**src/rtl/ode_mem_pkg.sv**
```systemverilog
// Shared constants for the solver RAM and its requesters.
// Contents:
//   ADDRESS_WIDTH / DATA_WIDTH  geometry of the solver RAM
//   N_REQ                       number of RAM requesters
//   REQ_HOST / REQ_INTERP / REQ_EULER  requester indices on the packed buses
//   arb_state_t                 arbiter state encoding
package ode_mem_pkg;

    localparam int ADDRESS_WIDTH = 13;
    localparam int DATA_WIDTH    = 64;
    localparam int N_REQ         = 3;

    localparam int REQ_HOST   = 0;
    localparam int REQ_INTERP = 1;
    localparam int REQ_EULER  = 2;

    typedef enum logic {
        ST_IDLE  = 1'b0,
        ST_OWNED = 1'b1
    } arb_state_t;

endpackage

```
**src/rtl/ram_port_arbiter_rr_pick.sv**
```systemverilog
// rr_pick: combinational round-robin find-first-set.
// The scan starts at PTR+1 and wraps, so the requester at PTR is the
// last one considered.
// Ports:
//   REQ     in   N   request vector
//   PTR     in   PW  index of the most recent grant
//   VALID   out  1   at least one request bit set
//   INDEX   out  PW  index of the selected request
//   ONEHOT  out  N   one-hot form of INDEX (all zero when !VALID)
module rr_pick
    import ode_mem_pkg::*;
#(
    parameter int N  = N_REQ,
    parameter int PW = (N > 1) ? $clog2(N) : 1
) (
    input  logic [N-1:0]  REQ,
    input  logic [PW-1:0] PTR,
    output logic          VALID,
    output logic [PW-1:0] INDEX,
    output logic [N-1:0]  ONEHOT
);

    always_comb begin
        VALID  = 1'b0;
        INDEX  = '0;
        ONEHOT = '0;
        for (int k = 1; k <= N; k++) begin
            int j;
            j = (int'(PTR) + k) % N;
            if (!VALID && REQ[j]) begin
                VALID     = 1'b1;
                INDEX     = PW'(j);
                ONEHOT[j] = 1'b1;
            end
        end
    end

endmodule

```
**src/rtl/ram_port_arbiter.sv**
```systemverilog
// ram_port_arbiter: round-robin owner arbitration for the shared solver RAM.
// A single owner at a time drives the RAM address/data/write-enable pins.
// Read data goes straight from the RAM to every requester; RD_VALID tells
// each requester when that data belongs to it.
// Ports:
//   CLK, RST                 clock, synchronous active-high reset
//   REQ, LOCK, WR_EN         per-requester request, burst lock, write strobe
//   RD_ADD1, RD_ADD2, WR_ADD packed per-requester addresses
//   WR_DATA                  packed per-requester write data
//   GNT, RD_VALID            registered one-hot grant / read-data ownership
//   OWNER, BUSY              registered grant index / any grant active
//   RAM_*                    RAM pins, muxed from the current owner
//
// state    | meaning
// ---------+-----------------------------------------------
// ST_IDLE  | no grant; arbitrate every cycle
// ST_OWNED | GNT[OWNER]=1; hold while locked, under burst cap
module ram_port_arbiter
    import ode_mem_pkg::*;
#(
    parameter int N_REQ         = ode_mem_pkg::N_REQ,
    parameter int ADDRESS_WIDTH = ode_mem_pkg::ADDRESS_WIDTH,
    parameter int DATA_WIDTH    = ode_mem_pkg::DATA_WIDTH,
    parameter int MAX_BURST     = 8,
    localparam int PW = (N_REQ > 1) ? $clog2(N_REQ) : 1
) (
    input  logic                           CLK,
    input  logic                           RST,
    input  logic [N_REQ-1:0]               REQ,
    input  logic [N_REQ-1:0]               LOCK,
    input  logic [N_REQ*ADDRESS_WIDTH-1:0] RD_ADD1,
    input  logic [N_REQ*ADDRESS_WIDTH-1:0] RD_ADD2,
    input  logic [N_REQ-1:0]               WR_EN,
    input  logic [N_REQ*ADDRESS_WIDTH-1:0] WR_ADD,
    input  logic [N_REQ*DATA_WIDTH-1:0]    WR_DATA,
    output logic [N_REQ-1:0]               GNT,
    output logic [N_REQ-1:0]               RD_VALID,
    output logic [PW-1:0]                  OWNER,
    output logic                           BUSY,
    output logic [ADDRESS_WIDTH-1:0]       RAM_ADD_RD1,
    output logic [ADDRESS_WIDTH-1:0]       RAM_ADD_RD2,
    output logic [ADDRESS_WIDTH-1:0]       RAM_ADD_WR,
    output logic [DATA_WIDTH-1:0]          RAM_DATA_WR,
    output logic                           RAM_ENABLE_WR
);

    localparam int CW = (MAX_BURST > 1) ? $clog2(MAX_BURST) : 1;

    arb_state_t       state;
    logic [PW-1:0]    ptr;
    logic [CW-1:0]    burst_cnt;

    logic             pick_valid;
    logic [PW-1:0]    pick_index;
    logic [N_REQ-1:0] pick_onehot;

    logic             cnt_top;
    logic [CW-1:0]    cnt_next;
    logic             contested;
    logic             release_now;
    logic             owner_act;

    rr_pick #(.N(N_REQ), .PW(PW)) u_pick (
        .REQ    (REQ),
        .PTR    (ptr),
        .VALID  (pick_valid),
        .INDEX  (pick_index),
        .ONEHOT (pick_onehot)
    );

    assign cnt_top   = (burst_cnt == CW'(MAX_BURST - 1));
    assign cnt_next  = cnt_top ? burst_cnt : burst_cnt + 1'b1;
    assign contested = |(REQ & ~GNT);
    assign release_now = (state == ST_OWNED) &&
                         (!REQ[OWNER] || !LOCK[OWNER] || (cnt_top && contested));

    always_ff @(posedge CLK) begin
        if (RST) begin
            state     <= ST_IDLE;
            GNT       <= '0;
            RD_VALID  <= '0;
            OWNER     <= '0;
            BUSY      <= 1'b0;
            burst_cnt <= '0;
            ptr       <= PW'(N_REQ - 1);
        end else begin
            RD_VALID <= GNT & REQ;
            if (state == ST_IDLE || release_now) begin
                if (pick_valid) begin
                    state <= ST_OWNED;
                    GNT   <= pick_onehot;
                    OWNER <= pick_index;
                    BUSY  <= 1'b1;
                    ptr   <= pick_index;
                    // A sole requester re-granted to itself keeps counting
                    // so its burst count saturates instead of restarting.
                    if (state == ST_OWNED && pick_index == OWNER)
                        burst_cnt <= cnt_next;
                    else
                        burst_cnt <= '0;
                end else begin
                    state     <= ST_IDLE;
                    GNT       <= '0;
                    OWNER     <= '0;
                    BUSY      <= 1'b0;
                    burst_cnt <= '0;
                end
            end else begin
                burst_cnt <= cnt_next;
            end
        end
    end

    // The grant only drives the RAM while the owner still asserts REQ, so
    // an owner that drops REQ mid-cycle can never write.
    assign owner_act = GNT[OWNER] & REQ[OWNER];

    always_comb begin
        RAM_ADD_RD1   = '0;
        RAM_ADD_RD2   = '0;
        RAM_ADD_WR    = '0;
        RAM_DATA_WR   = '0;
        RAM_ENABLE_WR = 1'b0;
        if (owner_act) begin
            RAM_ADD_RD1   = RD_ADD1[OWNER*ADDRESS_WIDTH +: ADDRESS_WIDTH];
            RAM_ADD_RD2   = RD_ADD2[OWNER*ADDRESS_WIDTH +: ADDRESS_WIDTH];
            RAM_ADD_WR    = WR_ADD[OWNER*ADDRESS_WIDTH +: ADDRESS_WIDTH];
            RAM_DATA_WR   = WR_DATA[OWNER*DATA_WIDTH +: DATA_WIDTH];
            RAM_ENABLE_WR = WR_EN[OWNER] & ~RST;
        end
    end

endmodule

```
**config.mk**
```make
export PLATFORM = asap7
export DESIGN_NAME = ram_port_arbiter
export DESIGN_NICKNAME = d
export VERILOG_FILES = /design/src/rtl/ode_mem_pkg.sv /design/src/rtl/ram_port_arbiter_rr_pick.sv /design/src/rtl/ram_port_arbiter.sv
export SDC_FILE = /design/constraint.sdc
export NUM_CORES = 1
export LEC_CHECK = 0
export CORE_ASPECT_RATIO = 0.75
export CORE_MARGIN = 1.2
export CORE_UTILIZATION = 40
export CORNER = TC
export DETAILED_ROUTE_END_ITERATION = 6
export DONT_BUFFER_PORTS = 1
export GPL_TIMING_DRIVEN = 0
export SYNTH_ARGS = -nofsm -noshare
export SYNTH_HDL_FRONTEND = slang
export SYNTH_HIERARCHICAL = 1
export SYNTH_MINIMUM_KEEP_SIZE = 0
export SYNTH_SLANG_ARGS = --single-unit
```
**constraint.sdc**
```tcl
# times in ps, capacitances in fF
create_clock -name CLK -period 337 [get_ports CLK]
set_clock_uncertainty 20 [all_clocks]
set_input_delay 50.55 -clock CLK [delete_from_list [all_inputs] [get_ports CLK]]
set_output_delay 50.55 -clock CLK [all_outputs]
set_load 5 [all_outputs]
```
# Yosys cells after proc, flatten, opt, wreduce, memory -nomap -nowiden
# Cells that the tools add are included.
# W data, S select, Z words.
word_totals:
  regBits: 14
  input_bits: 320
  out_inout_bits: 113
  word_cells: 97
op_classes:
  addsub: 4
  mul: 1
  div: 3
  n_lt_le_gt_ge: 7
  eq_ne: 2
  n_shift: 4
  mux: 44
  bitwise_logic: 9
  n_reduce_logical: 17
ops:
  columns: ["cell", "n"]
  rows:
  - ["$shiftx A192 B9 Y64", 1]
  - ["$shiftx A39 B7 Y13", 3]
  - ["$ge A32 B1 Y1 const B", 3]
  - ["$lt A32 B4 Y1 const B", 3]
  - ["$mod A32 B3 Y32 const B", 3]
  - ["$mux W64", 1]
  - ["$mux W13", 3]
  - ["$mux W3", 8]
  - ["$mux W1", 18]
  - ["$bmux W1 S2", 7]
  - ["$logic_and A1 B1 Y1", 8]
  - ["$mux W2", 4]
  - ["$add A2 B2 Y3 const B", 2]
  - ["$and A3 B3 Y3", 2]
  - ["$demux W1 S2", 3]
  - ["$mul A2 B4 Y6 const B", 1]
  - ["$or A3 B3 Y3", 2]
  - ["$logic_not A1 Y1", 4]
  - ["$add A2 B1 Y3 const B", 1]
  - ["$add A3 B1 Y3 const B", 1]
  - ["$eq A3 B3 Y1 const B", 1]
  - ["$logic_or A1 B1 Y1", 3]
  - ["$lt A2 B3 Y1 const B", 1]
  - ["$not A3 Y3", 1]
  - ["other kinds (5)", 7]

# Depth between registers and ports, before layout
# Gate-level depths: netlist of the first run.
depth:
  word_depth: 17
  ltp_mapped: 8
  ltp_nobuf: 8

# Cells and area by module
# Netlist of the first run, hierarchy kept.
by_module_without_submodules:
  columns: ["module", "instances", "cells_per_inst", "area_each_um2", "seq_area_each_um2"]
  rows:
  - ["ram_port_arbiter", 1, 569, 58.568, 4.082]
  - ["rr_pick", 1, 15, 1.356, 0.000]

# Worst setup path before layout of the first run
# OpenSTA, ideal clock, no wires.
synth_timing:
  path_kind: "register to output"
  start: "reg OWNER[0]"
  end: "out RAM_ADD_RD1[0]"
  arrival_ps: 246.4
  required_time_ps: 266.4
  slack_ps: 20.1
  stages_incl_launch_ff: 7
  n_path_buf: 2
  path_cell_list: "DFFHQNx1 INVx2 AO21x1 AO22x2 BUFx4f BUFx4f AND3x1"
synth_between:
  elab_chain_len: 4
  elab_cells_between_ends: 8
  classes_between: "mul (1); shift (1); mux (5); bitwise (1)"
synth_rtl:
  columns: ["item", "line_no", "text"]
  rows:
  - ["from (decl)", "ram_port_arbiter.sv:38", "output logic [PW-1:0] OWNER,"]
  - ["from (signal assigned)", "ram_port_arbiter.sv:92", "OWNER <= pick_index;"]
  - ["branches (longest 3 deep; another with $mul A2 B4 Y6)", null, null]
  - ["$mux W13 (*)", "ram_port_arbiter.sv:124", "if (owner_act) begin"]
  - ["to (decl)", "ram_port_arbiter.sv:40", "output logic [ADDRESS_WIDTH-1:0] RAM_ADD_RD1,"]
# Mark *: on every way between the ends. The select of a mux whose other input is x is not followed.

# Worst setup path in the final report of the first run
layout_timing:
  start: "reg OWNER[0]"
  end: "out RAM_ADD_RD2[4]"
layout_between:
  elab_chain_len: 4
  elab_cells_between_ends: 8
  classes_between: "mul (1); shift (1); mux (5); bitwise (1)"
layout_rtl:
  columns: ["item", "line_no", "text"]
  rows:
  - ["branches (longest 3 deep; another with $mul A2 B4 Y6)", null, null]
  - ["$mux W13 (*)", "ram_port_arbiter.sv:124", null]
  - ["to (decl)", "ram_port_arbiter.sv:41", "output logic [ADDRESS_WIDTH-1:0] RAM_ADD_RD2,"]
# Marks and branches as above.

==> metrics list, run 1 <==
- Reg2reg path depth: 8
- TritonCTS Sinks: 14
- The first detailed-routing pass took 4 iterations.
* Post-CTS clock slew at the launch and capture registers of the worst setup and hold paths: between 15 and 20 ps
* ANT nets after route: 0
- Worst r2r src: OWNER[0]
- Most used DFF post-synth: DFFHQNx1_ASAP7_75t_R
- Post-place setup slack: -8.59 ps
* Average instance area after synthesis: 0.103 um^2
- After global routing the overflow that remains totals 0.
- Setup slack on the worst reg-to-reg path comes out at 16 ps.
* Endpoint kind of the worst setup timing path: primary output
- Final wirelength: 2.61 mm
- CTS placed an instance of BUFx4_ASAP7_75t_R at the clock tree root.
* Pin count of the biggest net entering global routing: 12
- Summing internal, switching and leakage power gives 0.000449 W.
* Setup CP Type: reg -> out
* Nets in the synthesized netlist: 904
- TritonCTS built the clock tree.
- Flip-flop and latch count after synthesis: 14
- Setup repair after global routing could not meet its margin everywhere.
- Global placer's final weighted congestion: 0.631
- Post-Layout Inst Area: 75.4 um^2
* Filler cell count: 722
- Number of cell rows: 38
- Synthesis produced 584 cells.
- In this run the tightest slew margin relative to its limit is 77.8%.
* Via count: 6335
- Async S/R FF share, synth: 0%
- In the final design database the tool counted 925 nets.
- Final setup viols: 104
- Counting the buffers created by CTS gives 3.
- For this run, the register share of the synthesized area comes to 6.81%.
- Hold Path Depth: 3
- STA classifies the critical path startpoint as a flop.
* Final critical path time including I/O delays and setup: 382 ps
- Width of the chip: 16.5 um
* Number of slew-limit violations in the final report: 0
- The region available for standard cell placement spans 144 um^2.
- The tool flagged a number of max-cap violations equal to 0.
* Number of global-route vias before repair: 6024
* Hold-critical path endpoint: state
- The clock passes through at most 2 buffers.
- Power spread over the standard cell area amounts to 5950 nW/um^2.
- Input and output buffers added on the ports amount to 0.
- Worst path required time: 266 ps
- Once the floorplan was initialized, standard cells occupied 41.6% of the core.
* First-pass GRT wire length: roughly 3.7 mm
- On the final layout, the worst hold slack is around 6.3 ps.
- Antenna diode count: 0
- Final routed wire length divided by cell count: around 3.8 um
- Highest net fanout along the worst path: 10
- In this run the biggest area consumer among cell types represents 23.0% of the synthesized area.
- Post-route fraction of the period consumed by the critical path: 113%
* Most area-hungry cell type in the Yosys netlist: AO22x1_ASAP7_75t_R
- Aggregate global-route resource usage: a little over an eighth
* Worst skew pair latency: 49 ps
- Syn Std Cell Area: approximately 60 um^2
- Startpoint of the lowest-slack hold path: RST
- Final hold violation count: 0
- The area growth from synthesis to layout is 25.9%.
- In this run the worst hold path is classified as in -> reg.
- Iteration-0 DRC Markers: 83
* Final sum of negative setup slack: -3770 ps
* Drt via density: 9.33
- Highest attainable clock frequency: 2620 MHz
- Vertical die dimension: 13 um
* Outcome: finished with violations
* Arr. time, crit path: between 300 and 400 ps
* Final critical-path setup slack: -45.1 ps
- Summed over all nets, the half-perimeter wirelength after detailed placement is between 2 and 2.5 mm.
* Max rail drop VDD: approximately 1300 uV
- In this run the number of H-tree levels came out at 1.
* Yosys Warn Count: 33
* Share of cells above drive strength 1: about 55%
* I/O pin count: 433
- At the pin with the least slew margin, the transition time is approximately 71 ps.
* Leakage Power: 69.2 nW
- Detailed routing placed a total of 970 um of wire on M3.
- In the post-synthesis netlist, the biggest area contributors are AO22x1_ASAP7_75t_R 23%, AO21x1_ASAP7_75t_R 16%, AND2x2_ASAP7_75t_R 15%.
* Number of distinct standard cells referenced by the synthesized netlist: 35
- Reg-to-Reg End: ptr[0]
- Die ar.: 215 um^2
* Drc violations: 0
- After detailed routing, the M4 layer carries 465 um of wire.
- Summing all placed instances gives a cell area of around 62 um^2.
- Violations in the final reports: negative setup slack
- For this block, wires on M2 add up to 794 um.
-- flip-flops by register name, summed over array words and instances (netlist names) --
name,cells
OWNER,2
state,1
burst_cnt,3
GNT,3
ptr,2
RD_VALID,3
-- critical path: stages (launching register included) --
cell,delay (ps)
DFFHQNx1_ASAP7_75t_R,67
BUFx6f_ASAP7_75t_R,31
NAND2x2_ASAP7_75t_R,13
OA21x2_ASAP7_75t_R,22
AO21x2_ASAP7_75t_R,28
BUFx6f_ASAP7_75t_R,26
BUFx6f_ASAP7_75t_R,27
AND3x4_ASAP7_75t_R,36
-- worst max path at each step --
| stage | startpoint | endpoint | slack (ps) | cells past startpoint |
|---|---|---|---|---|
| final | OWNER[0] | RAM_ADD_RD2[4] | -45 | 7 |
| after detailed placement | OWNER[0] | RAM_ADD_RD2[1] | -9 | 6 |
| after floorplan | OWNER[0] | RAM_ADD_RD1[0] | 20 | 6 |
| after CTS | OWNER[0] | RAM_ADD_WR[8] | -41 | 7 |
| after global routing | OWNER[0] | RAM_ADD_RD2[4] | -55 | 7 |
| after global placement | OWNER[0] | RAM_ADD_RD2[1] | -6 | 6 |
-- metal layers --
metal  vias to the layer above  global-route usage, %
M1                        2197                      -
M2                        3052                   25.3
M3                         762                   22.0
M4                         316                   10.3
M5                           8                   10.0
M6                           0                      0
M7                           -                      0
-- metrics by stage --
stage                     util, %  instances
after global routing         52.4        679
after CTS                    50.9        677
after floorplan                 -        584
after global placement       43.1        660
after detailed placement     43.1        660
final                        52.4        679
-- synthesized netlist by cell type, types with 2 or more instances --
cell type             count
AND5x1_ASAP7_75t_R        5
BUFx6f_ASAP7_75t_R       12
AND3x2_ASAP7_75t_R       11
DFFHQNx1_ASAP7_75t_R     14
AO21x2_ASAP7_75t_R        6
OA211x2_ASAP7_75t_R       2
AND3x1_ASAP7_75t_R      103
OR3x1_ASAP7_75t_R         4
AOI221x1_ASAP7_75t_R      3
AND2x4_ASAP7_75t_R        2
BUFx2_ASAP7_75t_R        50
AO21x1_ASAP7_75t_R      108
AO22x2_ASAP7_75t_R        2
AO22x1_ASAP7_75t_R      105
OA21x2_ASAP7_75t_R        3
BUFx3_ASAP7_75t_R         6
BUFx4f_ASAP7_75t_R        5
INVx2_ASAP7_75t_R         5
NOR2x1_ASAP7_75t_R        2
INVx1_ASAP7_75t_R        13
AOI21x1_ASAP7_75t_R       2
AND2x2_ASAP7_75t_R      105
NAND2x1_ASAP7_75t_R       2
AND4x1_ASAP7_75t_R        3
-- logic make-up (layout without fill, tap and decap cells) --
logic type | count (synthesis) | count (layout) | share of synthesized area [%]
and+or+nand+nor | 241 | 241 | 36.5
AOI/OAI and AO/OA | 236 | 236 | 43.9
buffers and inverters | 91 | 110 | 12.3
DFF | 14 | 14 | 6.81
xor gates and xnor gates | 2 | 2 | 0.560
-- layout by cell type, fill, tap and decap left out, types with 3 or more instances in the layout --
master / instances
BUFx3_ASAP7_75t_R: 16
BUFx4f_ASAP7_75t_R: 4
AO21x2_ASAP7_75t_R: 6
AND5x1_ASAP7_75t_R: 5
INVx1_ASAP7_75t_R: 11
AND2x2_ASAP7_75t_R: 105
AO22x1_ASAP7_75t_R: 103
INVx2_ASAP7_75t_R: 6
AND3x1_ASAP7_75t_R: 11
AO22x2_ASAP7_75t_R: 4
BUFx6f_ASAP7_75t_R: 24
AO21x1_ASAP7_75t_R: 108
BUFx2_ASAP7_75t_R: 43
OA21x2_ASAP7_75t_R: 3
DFFHQNx1_ASAP7_75t_R: 14
BUFx4_ASAP7_75t_R: 3
AND3x4_ASAP7_75t_R: 88
OR3x1_ASAP7_75t_R: 4
AND3x2_ASAP7_75t_R: 15
AOI221x1_ASAP7_75t_R: 3
-- final cells by class --
cell class	count	area, um^2	area share, %
plain buffers	72	7.60	10.1
clock buffers	3	0.306	0.406
inverters	18	0.904	1.20
multi-input cells	479	58.9	78.1
flip-flops and latches	14	4.08	5.41
well taps	76	2.22	2.94
repair buffers	17	1.43	1.89
-- report_power, final --
group          switching (W)  internal, W
clock network      0.0000156    0.0000161
logic               0.000187     0.000173
registers         0.00000298    0.0000534
total               0.000206     0.000243
-- timing repair --
item	in CTS	in global routing
hold endpoints to repair	4	0
resized for setup	203	27
setup endpoints to repair	104	104
hold buffers	8	0
setup buffers	7	2
pin swaps	1	7
Power figures use the tool's default switching activity.
==> run 2, diff against run 1 <==
Settings changed: BUFFER_PORTS_ARGS from default to -buffer_cell BUFx2_ASAP7_75t_R, DONT_BUFFER_PORTS 1 to default, MAX_ROUTING_LAYER from default to M5, PLACE_DENSITY from default to 0.83.
==> run 2 against run 1 <==
Effect of this change: the run still ends with negative setup slack unresolved; sequential share of layout area is 1.5 points lower; critical path depth is 1 higher; cell area is 38% higher; clock power is 2% higher; routed wire length is 12% higher; cell count is 64% higher; global-route usage is 6.5 points higher; clock-buffer cell count stayed put; register-to-register slack better by 8 ps; worst hold slack better by 3.0 ps; non-clock buffer count is 436 higher; critical path type unchanged; largest power group unchanged.
==> metrics list, run 2 (same netlist as run 1, synthesis figures left out) <==
- The maximum clock frequency was 2630 MHz (+0.43%).
- Final standard cell utilization of the core: 72.1% (+20 points)
- Post-place setup slack: -15.7 ps (-7.09 ps)
* Most frequent cells in the layout: 348 x BUFx2_ASAP7_75t_R, 108 x AO21x1_ASAP7_75t_R, 107 x BUFx3_ASAP7_75t_R
* Clock network power share: 5.9% (-1.2 points)
* Switching share of power: 39.7% (-6.1 points)
* Number of slew-limit violations in the final report: 0 (unchanged)
- Cell Int Power: 0.000333 W (+37%)
- Layout overhead on the synthesized area: 73.3%
- Unrepaired setup endpoints after global routing: true
* Final critical path time including I/O delays and setup: 380 ps (-1.65 ps)
- Vertical die dimension: 13 um (unchanged)
- Global placer's final weighted congestion: 0.690 (+9.4%)
- The total I/O pin count came to 433 (unchanged).
* Post-CTS clock slew at the launch and capture registers of the worst setup and hold paths: 18 ps (about the same)
* # Max-Cap Violations: 0 (unchanged)
- Clock buffers created by TritonCTS: 3 (unchanged)
* Highest net fanout along the worst path: 10 (unchanged)
- The average wire per cell in the routed design is 2.62 um (-32%).
- Sum of net half-perimeters after detailed placement: 2.41 mm (+14%)
- Drt via density: 7.32 (-22%)
* Endpoint kind of the worst setup timing path: primary output
- Registers with the highest flip-flop counts: GNT: 3 flops, RD_VALID: 3 flops, burst_cnt: 3 flops
* Sequential group share of total power: 10.2% (-2.4 points)
* Effective utilization at floorplan: 41.6% (unchanged)
* Largest buffer count on any clock path: 2 (unchanged)
- Quantity of I/O buffers inserted on ports: 432 (+432)
- Nets: 1361 (+47%)
- The clock network latency to the later pin of the worst-skew pair is 49 ps (about the same).
- Worst hold slack after final layout: 9.35 ps (+3.04 ps)
- The relative contribution of combinational cells to total power is 84.0% (+3.7 points).
- The area inside the core boundary is 144 um^2 (unchanged).
- The total placed instance area came to 93.6 um^2 (+51%).
- The run finished, with violations left.
* Aggregate global-route resource usage: 20.0% (+6.5 points)
* ANT nets after route: 0 (unchanged)
- The fraction of layout cells with a size suffix above 1 was 64.7% (+9.8 points).
* Worst path required time: 266 ps (about the same)
- Count of TritonRoute iterations in the first routing pass: 4 (unchanged)
* TritonCTS Sinks: 14 (unchanged)
* Antenna diode count: 0 (unchanged)
* Final hold violation count: 0 (unchanged)
- Final setup viols: 104 (unchanged)
* Via count: 8162 (+29%)
- Transition time at the pin with the least slew margin: 59.1 ps (-12.0 ps)
- The non-filler instance count after layout is 1115 (+64%).
* Arr. time, crit path: 310 ps (-2 ps)
- TritonCTS built the clock tree.
* Number of global-route vias before repair: 7596 (+26%)
- The worst slew slack as a fraction of its limit came to 81.5% (+3.8 points).
- Violations in the final reports: negative setup slack
- The number of DRC violations after detailed routing is 0 (unchanged).
- The global-route congestion overflow total came to 0 (unchanged).
- Iteration-0 DRC Markers: 196 (+140%)
- The number of placement rows was 38 (unchanged).
- The first-pass GRT wire length was 4.21 mm (+15%).
- The worst vdd rail ir drop was 2090 uV (+57%).
- The final clock period utilization by the worst path is 113% (-0.49 points).
- Final wirelength: 2.93 mm (+12%)
* Die ar.: 215 um^2 (unchanged)
* Final critical-path setup slack: -43.4 ps (+1.65 ps)
- The critical path in this run is classified as reg -> out.
- The largest net degree at the start of global routing was 12 (unchanged).
* H-tree depth: 1 (unchanged)
* Post-Layout Inst Area: 104 um^2 (+38%)
- Leakage Power: 108 nW (+57%)
- The library cell used most frequently in the layout, excluding fill and tap cells, is BUFx2_ASAP7_75t_R.
- Master cell of the clock root buffer: BUFx4_ASAP7_75t_R
- The net switching power is 0.000220 W (+6.8%).
- The worst setup path is launched from a flop.
- The power per cell area was 5320 nW/um^2 (-11%).
- Width of the chip: 16.5 um (unchanged)
- Placed Instances: 1092 (+65%)
* Type of the tightest min-delay check: in -> reg
[run 2: cell count changes in the layout (fill, tap and decap cells not counted), sizes merged]
cell / previous run / this run
BUF: 92 / 528
[run 2: timing repair]
action / CTS / global route
setup endpoints to repair: 104 / 104
gates cloned: 5 / 3
pin swaps: 2 / 2
resized for setup: 233 / 31
hold buffers: 1 / 0
hold endpoints to repair: 1 / 0
setup buffers: 11 / 2
[run 2: final timing paths]
check | start | endpoint | slack (ps) | depth (start not counted)
max reg2reg | ptr[0] | burst_cnt[1] | 24 | 8
min reg2reg | burst_cnt[2] | burst_cnt[2] | 54 | 2
max | OWNER[0] | RAM_DATA_WR[43] | -43 | 8
min | RST | state | 9 | 3
[run 2: stage by stage]
stage               TNS, ps  total power (W)
global route          -4782         0.000569
floorplan                 0         0.000328
global placement       -733         0.000441
CTS                   -3730         0.000534
finish                -4030         0.000553
detailed placement     -722         0.000443
[run 2: power groups by stage]
stage / Combinational, W / Sequential [W] / Clock (W)
6_report: 0.000464 / 0.0000562 / 0.0000324
5_1_grt: 0.000479 / 0.0000563 / 0.0000335
4_1_cts: 0.000446 / 0.0000562 / 0.0000317
3_5_place_dp: 0.000386 / 0.0000579 / 0
3_3_place_gp: 0.000383 / 0.0000579 / 0
2_1_floorplan: 0.000270 / 0.0000576 / 0
[run 2: critical path, cell delays in order (launching register included)]
cell,delay [ps]
DFFHQNx1_ASAP7_75t_R,62
BUFx3_ASAP7_75t_R,28
INVx3_ASAP7_75t_R,10
AO21x1_ASAP7_75t_R,20
AO22x2_ASAP7_75t_R,33
BUFx6f_ASAP7_75t_R,27
BUFx12f_ASAP7_75t_R,22
AND3x2_ASAP7_75t_R,31
BUFx6f_ASAP7_75t_R,20
[run 2: final cells by class]
cell class	instances	area, um^2
flip-flops and latches	14	4.08
clock buffers	3	0.306
plain buffers	72	9.99
fillers	813	40.2
well taps	76	2.22
inverters	18	0.875
repair buffers	453	36.7
multi-input cells	479	49.7
[run 2: routing by layer]
layer,vias to the layer above,wire length [um],global-route usage (%)
M1,3069,-,-
M2,3899,992,33.3
M3,914,1170,26.6
M4,280,465,8.22
M5,0,300,7.61
M6,0,0,-
M7,-,0,-
==> run 3, diff against run 2 <==
--- a/config.mk
+++ b/config.mk
@@ -8,2 +8,3 @@
 export BUFFER_PORTS_ARGS = -buffer_cell BUFx2_ASAP7_75t_R
+export CAP_MARGIN = 20
 export CORE_ASPECT_RATIO = 0.75
==> constraint.sdc (replaced) <==
# times in ps, capacitances in fF
create_clock -name CLK -period 337 [get_ports CLK]
set_clock_uncertainty 20 [all_clocks]
set_input_delay 16.85 -clock CLK [delete_from_list [all_inputs] [get_ports CLK]]
set_output_delay 16.85 -clock CLK [all_outputs]
set_load 5 [all_outputs]
==> run 3 against run 2 <==
Effect of this change: non-clock buffer count grew 6; clock-buffer cell count is the same; global-route usage shrank 0.10 points; power shrank 1.7%; cell count grew 0.54%; sequential power is essentially flat; setup slack gained 33 ps; critical endpoint is now RAM_ADD_RD2[4]; cell area shrank 1.1%; routed wire length shrank 1.1%; combinational power shrank 2%; die area is the same; the run still ends with negative setup slack unresolved.
==> metrics list, run 3 (same netlist as run 1, synthesis figures left out) <==
- # Max-Cap Violations: 0 (unchanged)
* Global placer's final weighted congestion: 0.690 (unchanged)
- Total power per unit cell area: 5290 nW/um^2 (-0.67%)
- Share of cells above drive strength 1: 64.9% (+0.20 points)
- Type of the tightest min-delay check: in -> reg
- Filler cell count: 836 (+2.8%)
- The first-pass GRT wire length was 4.19 mm (-0.50%).
* Count of TritonRoute iterations in the first routing pass: 4 (unchanged)
- The final max-slew violation count is 0 (unchanged).
- Largest buffer count on any clock path: 2 (unchanged)
* Area post-placement: 93.6 um^2 (unchanged)
- The global-route congestion overflow total came to 0 (unchanged).
* Max rail drop VDD: 2100 uV (+0.31%)
- Master cell of the clock root buffer: BUFx4_ASAP7_75t_R
* Outcome: finished with violations
- In the final layout, the registers with the most flip-flops are GNT: 3 flops, RD_VALID: 3 flops, burst_cnt: 3 flops.
- Unrepaired setup endpoints after global routing: true
- Layout overhead on the synthesized area: 71.4%
- The cell that appears most often on the critical path is BUFx3_ASAP7_75t_R.
- The multi-input logic area is 49.1 um^2 (-1.2%).
* Final hold violation count: 0 (unchanged)
* Number of global-route vias before repair: 7605 (+0.12%)
- The net count of the finished layout was 1367 (+0.44%).
* Slew Limit Headroom: 81.7% (+0.14 points)
* Violations in the final reports: negative setup slack
- Final routed wire length divided by cell count: 2.58 um (-1.6%)
- Highest net fanout along the worst path: 10 (unchanged)
- The total number of vias was 8180 (+0.22%).
* Final standard cell utilization of the core: 71.3% (-0.78 points)
- Worst skew pair latency: 50 ps (about the same)
* Highest attainable clock frequency: 2880 MHz (+9.5%)
- Post-place setup slack: 18.0 ps (+33.7 ps)
- Final setup viols: 100 (-3.8%)
* Final wirelength: 2.89 mm (-1.1%)
- The number of DRC violations after detailed-routing iteration 0 was 184 (-6.1%).
- Most frequent cells in the layout: 357 x BUFx2_ASAP7_75t_R, 114 x BUFx3_ASAP7_75t_R, 108 x AO21x1_ASAP7_75t_R
- Leakage Power: 106 nW (-2.4%)
- The least setup slack across all paths after layout is -10.6 ps (+32.9 ps).
- The total I/O pin count was 433 (unchanged).
- The final design instance area without fill came to 103 um^2 (-1.1%).
- Endpoint kind of the worst setup timing path: primary output
* Clock buffers created by TritonCTS: 3 (unchanged)
- Post-CTS clock slew at the launch and capture registers of the worst setup and hold paths: 19 ps (about the same)
- Quantity of I/O buffers inserted on ports: 432 (unchanged)
- The register area came to 4.08 um^2 (unchanged).
- TritonCTS Sinks: 14 (unchanged)
* ANT nets after route: 0 (unchanged)
* Post-route fraction of the period consumed by the critical path: 103% (-9.8 points)
- Aggregate global-route resource usage: 19.9% (-0.10 points)
- The area inside the core boundary is 144 um^2 (unchanged).
- Drt via density: 7.30 (-0.32%)
* Effective utilization at floorplan: 41.6% (unchanged)
- Transition time at the pin with the least slew margin: 58.7 ps (-0.460 ps)
- The critical path in this run is classified as reg -> out.
* Vertical die dimension: 13 um (unchanged)
- Drc violations: 0 (unchanged)
- The die area came to 215 um^2 (unchanged).
- Count of buffering cells on the critical path with inverters included: 5 (unchanged)
- Category of the worst setup path launch point: flop
- Family with the most delay on the worst path: buffers and inverters
- The setup TNS was -524 ps (+3507 ps).
- Final critical path time including I/O delays and setup: 348 ps (-32.9 ps)
- The signal on the critical path passes through BUFx3 > INVx3 > BUFx3 > BUFx3 > AO21x1 > AO22x1 > AND3x1 > BUFx3.
- Number of cell rows: 38 (unchanged)
- The largest net degree at the start of global routing is 12 (unchanged).
* Sum of net half-perimeters after detailed placement: 2.41 mm (unchanged)
- Stage delay of the slowest cell on the critical path: 62 ps (about the same)
- H-tree depth: 1 (unchanged)
- The critical path arrival came to 311 ps (about the same).
- Worst path required time: 300 ps (+34 ps)
- Leading cell type in the layout, fill and taps excluded: BUFx2_ASAP7_75t_R
* Worst path slowest cell: DFFHQNx1_ASAP7_75t_R
* Antenna diode count: 0 (unchanged)
- CTS tree: done
- The width of the die was 16.5 um (unchanged).
-- run 3: cell count changes in the layout (fill, tap and decap cells not counted) --
cell | before | now
AND3x4_ASAP7_75t_R | 11 | 5
BUFx6f_ASAP7_75t_R | 44 | 38
BUFx4f_ASAP7_75t_R | 9 | 8
BUFx3_ASAP7_75t_R | 107 | 114
BUFx2_ASAP7_75t_R | 348 | 357
BUFx12f_ASAP7_75t_R | 17 | 14
AND3x2_ASAP7_75t_R | 2 | 8
-- run 3: final timing paths --
kind / from / to / cells after the start / slack [ps]
setup / recovery: OWNER[0] / RAM_ADD_RD2[4] / 8 / -11
hold / removal: RST / state / 5 / 8
setup reg to reg: ptr[0] / burst_cnt[1] / 8 / 23
hold reg to reg: burst_cnt[2] / burst_cnt[2] / 2 / 54
-- run 3: report_power, final --
group,internal (W),switching [W],leakage (nW)
sequential,0.0000534,0.00000278,3.12
combinational,0.000257,0.000197,102
clock,0.0000161,0.0000163,0.358
total,0.000326,0.000217,106
-- run 3: final cells by class --
class	instances	share of cell area, %
Timing Repair Buffer	459	35.6
Tap cell	76	2.16
Clock buffer	3	0.298
Sequential cell	14	3.97
Multi-Input combinational cell	479	47.8
Inverter	18	0.852
Buffer	72	9.33
-- run 3: timing repair --
item	in CTS	in global routing
endpoints found under the hold margin	5	0
setup endpoints to repair	104	104
setup buffers	11	1
cloned	4	3
resized for setup	206	31
pin swaps	2	2
hold buffers	9	0
-- run 3: per-layer routing --
metal  GRT usage, %  wire length [um]  vias up
M1                -                 -     3081
M5             7.71               305        0
M2             32.9               972     3863
M4             8.27               471      282
M6                -                 0        0
M7                -                 0        -
M3             26.4              1140      954
-- run 3: through the flow --
step | std cells | power, W | hold WS, ps
floorplan | 584 | 0.000328 | -8.44
global placement | 1092 | 0.000441 | 13.9
detailed placement | 1092 | 0.000443 | 14.2
CTS | 1118 | 0.000528 | 8.09
global route | 1121 | 0.000559 | 10.8
finish | 1121 | 0.000543 | 8.29
-- run 3: tightest hold or removal path, stage by stage --
cell	delay, ps
BUFx2_ASAP7_75t_R	13
BUFx2_ASAP7_75t_R	19
BUFx2_ASAP7_75t_R	19
AOI21x1_ASAP7_75t_R	7
BUFx2_ASAP7_75t_R	17
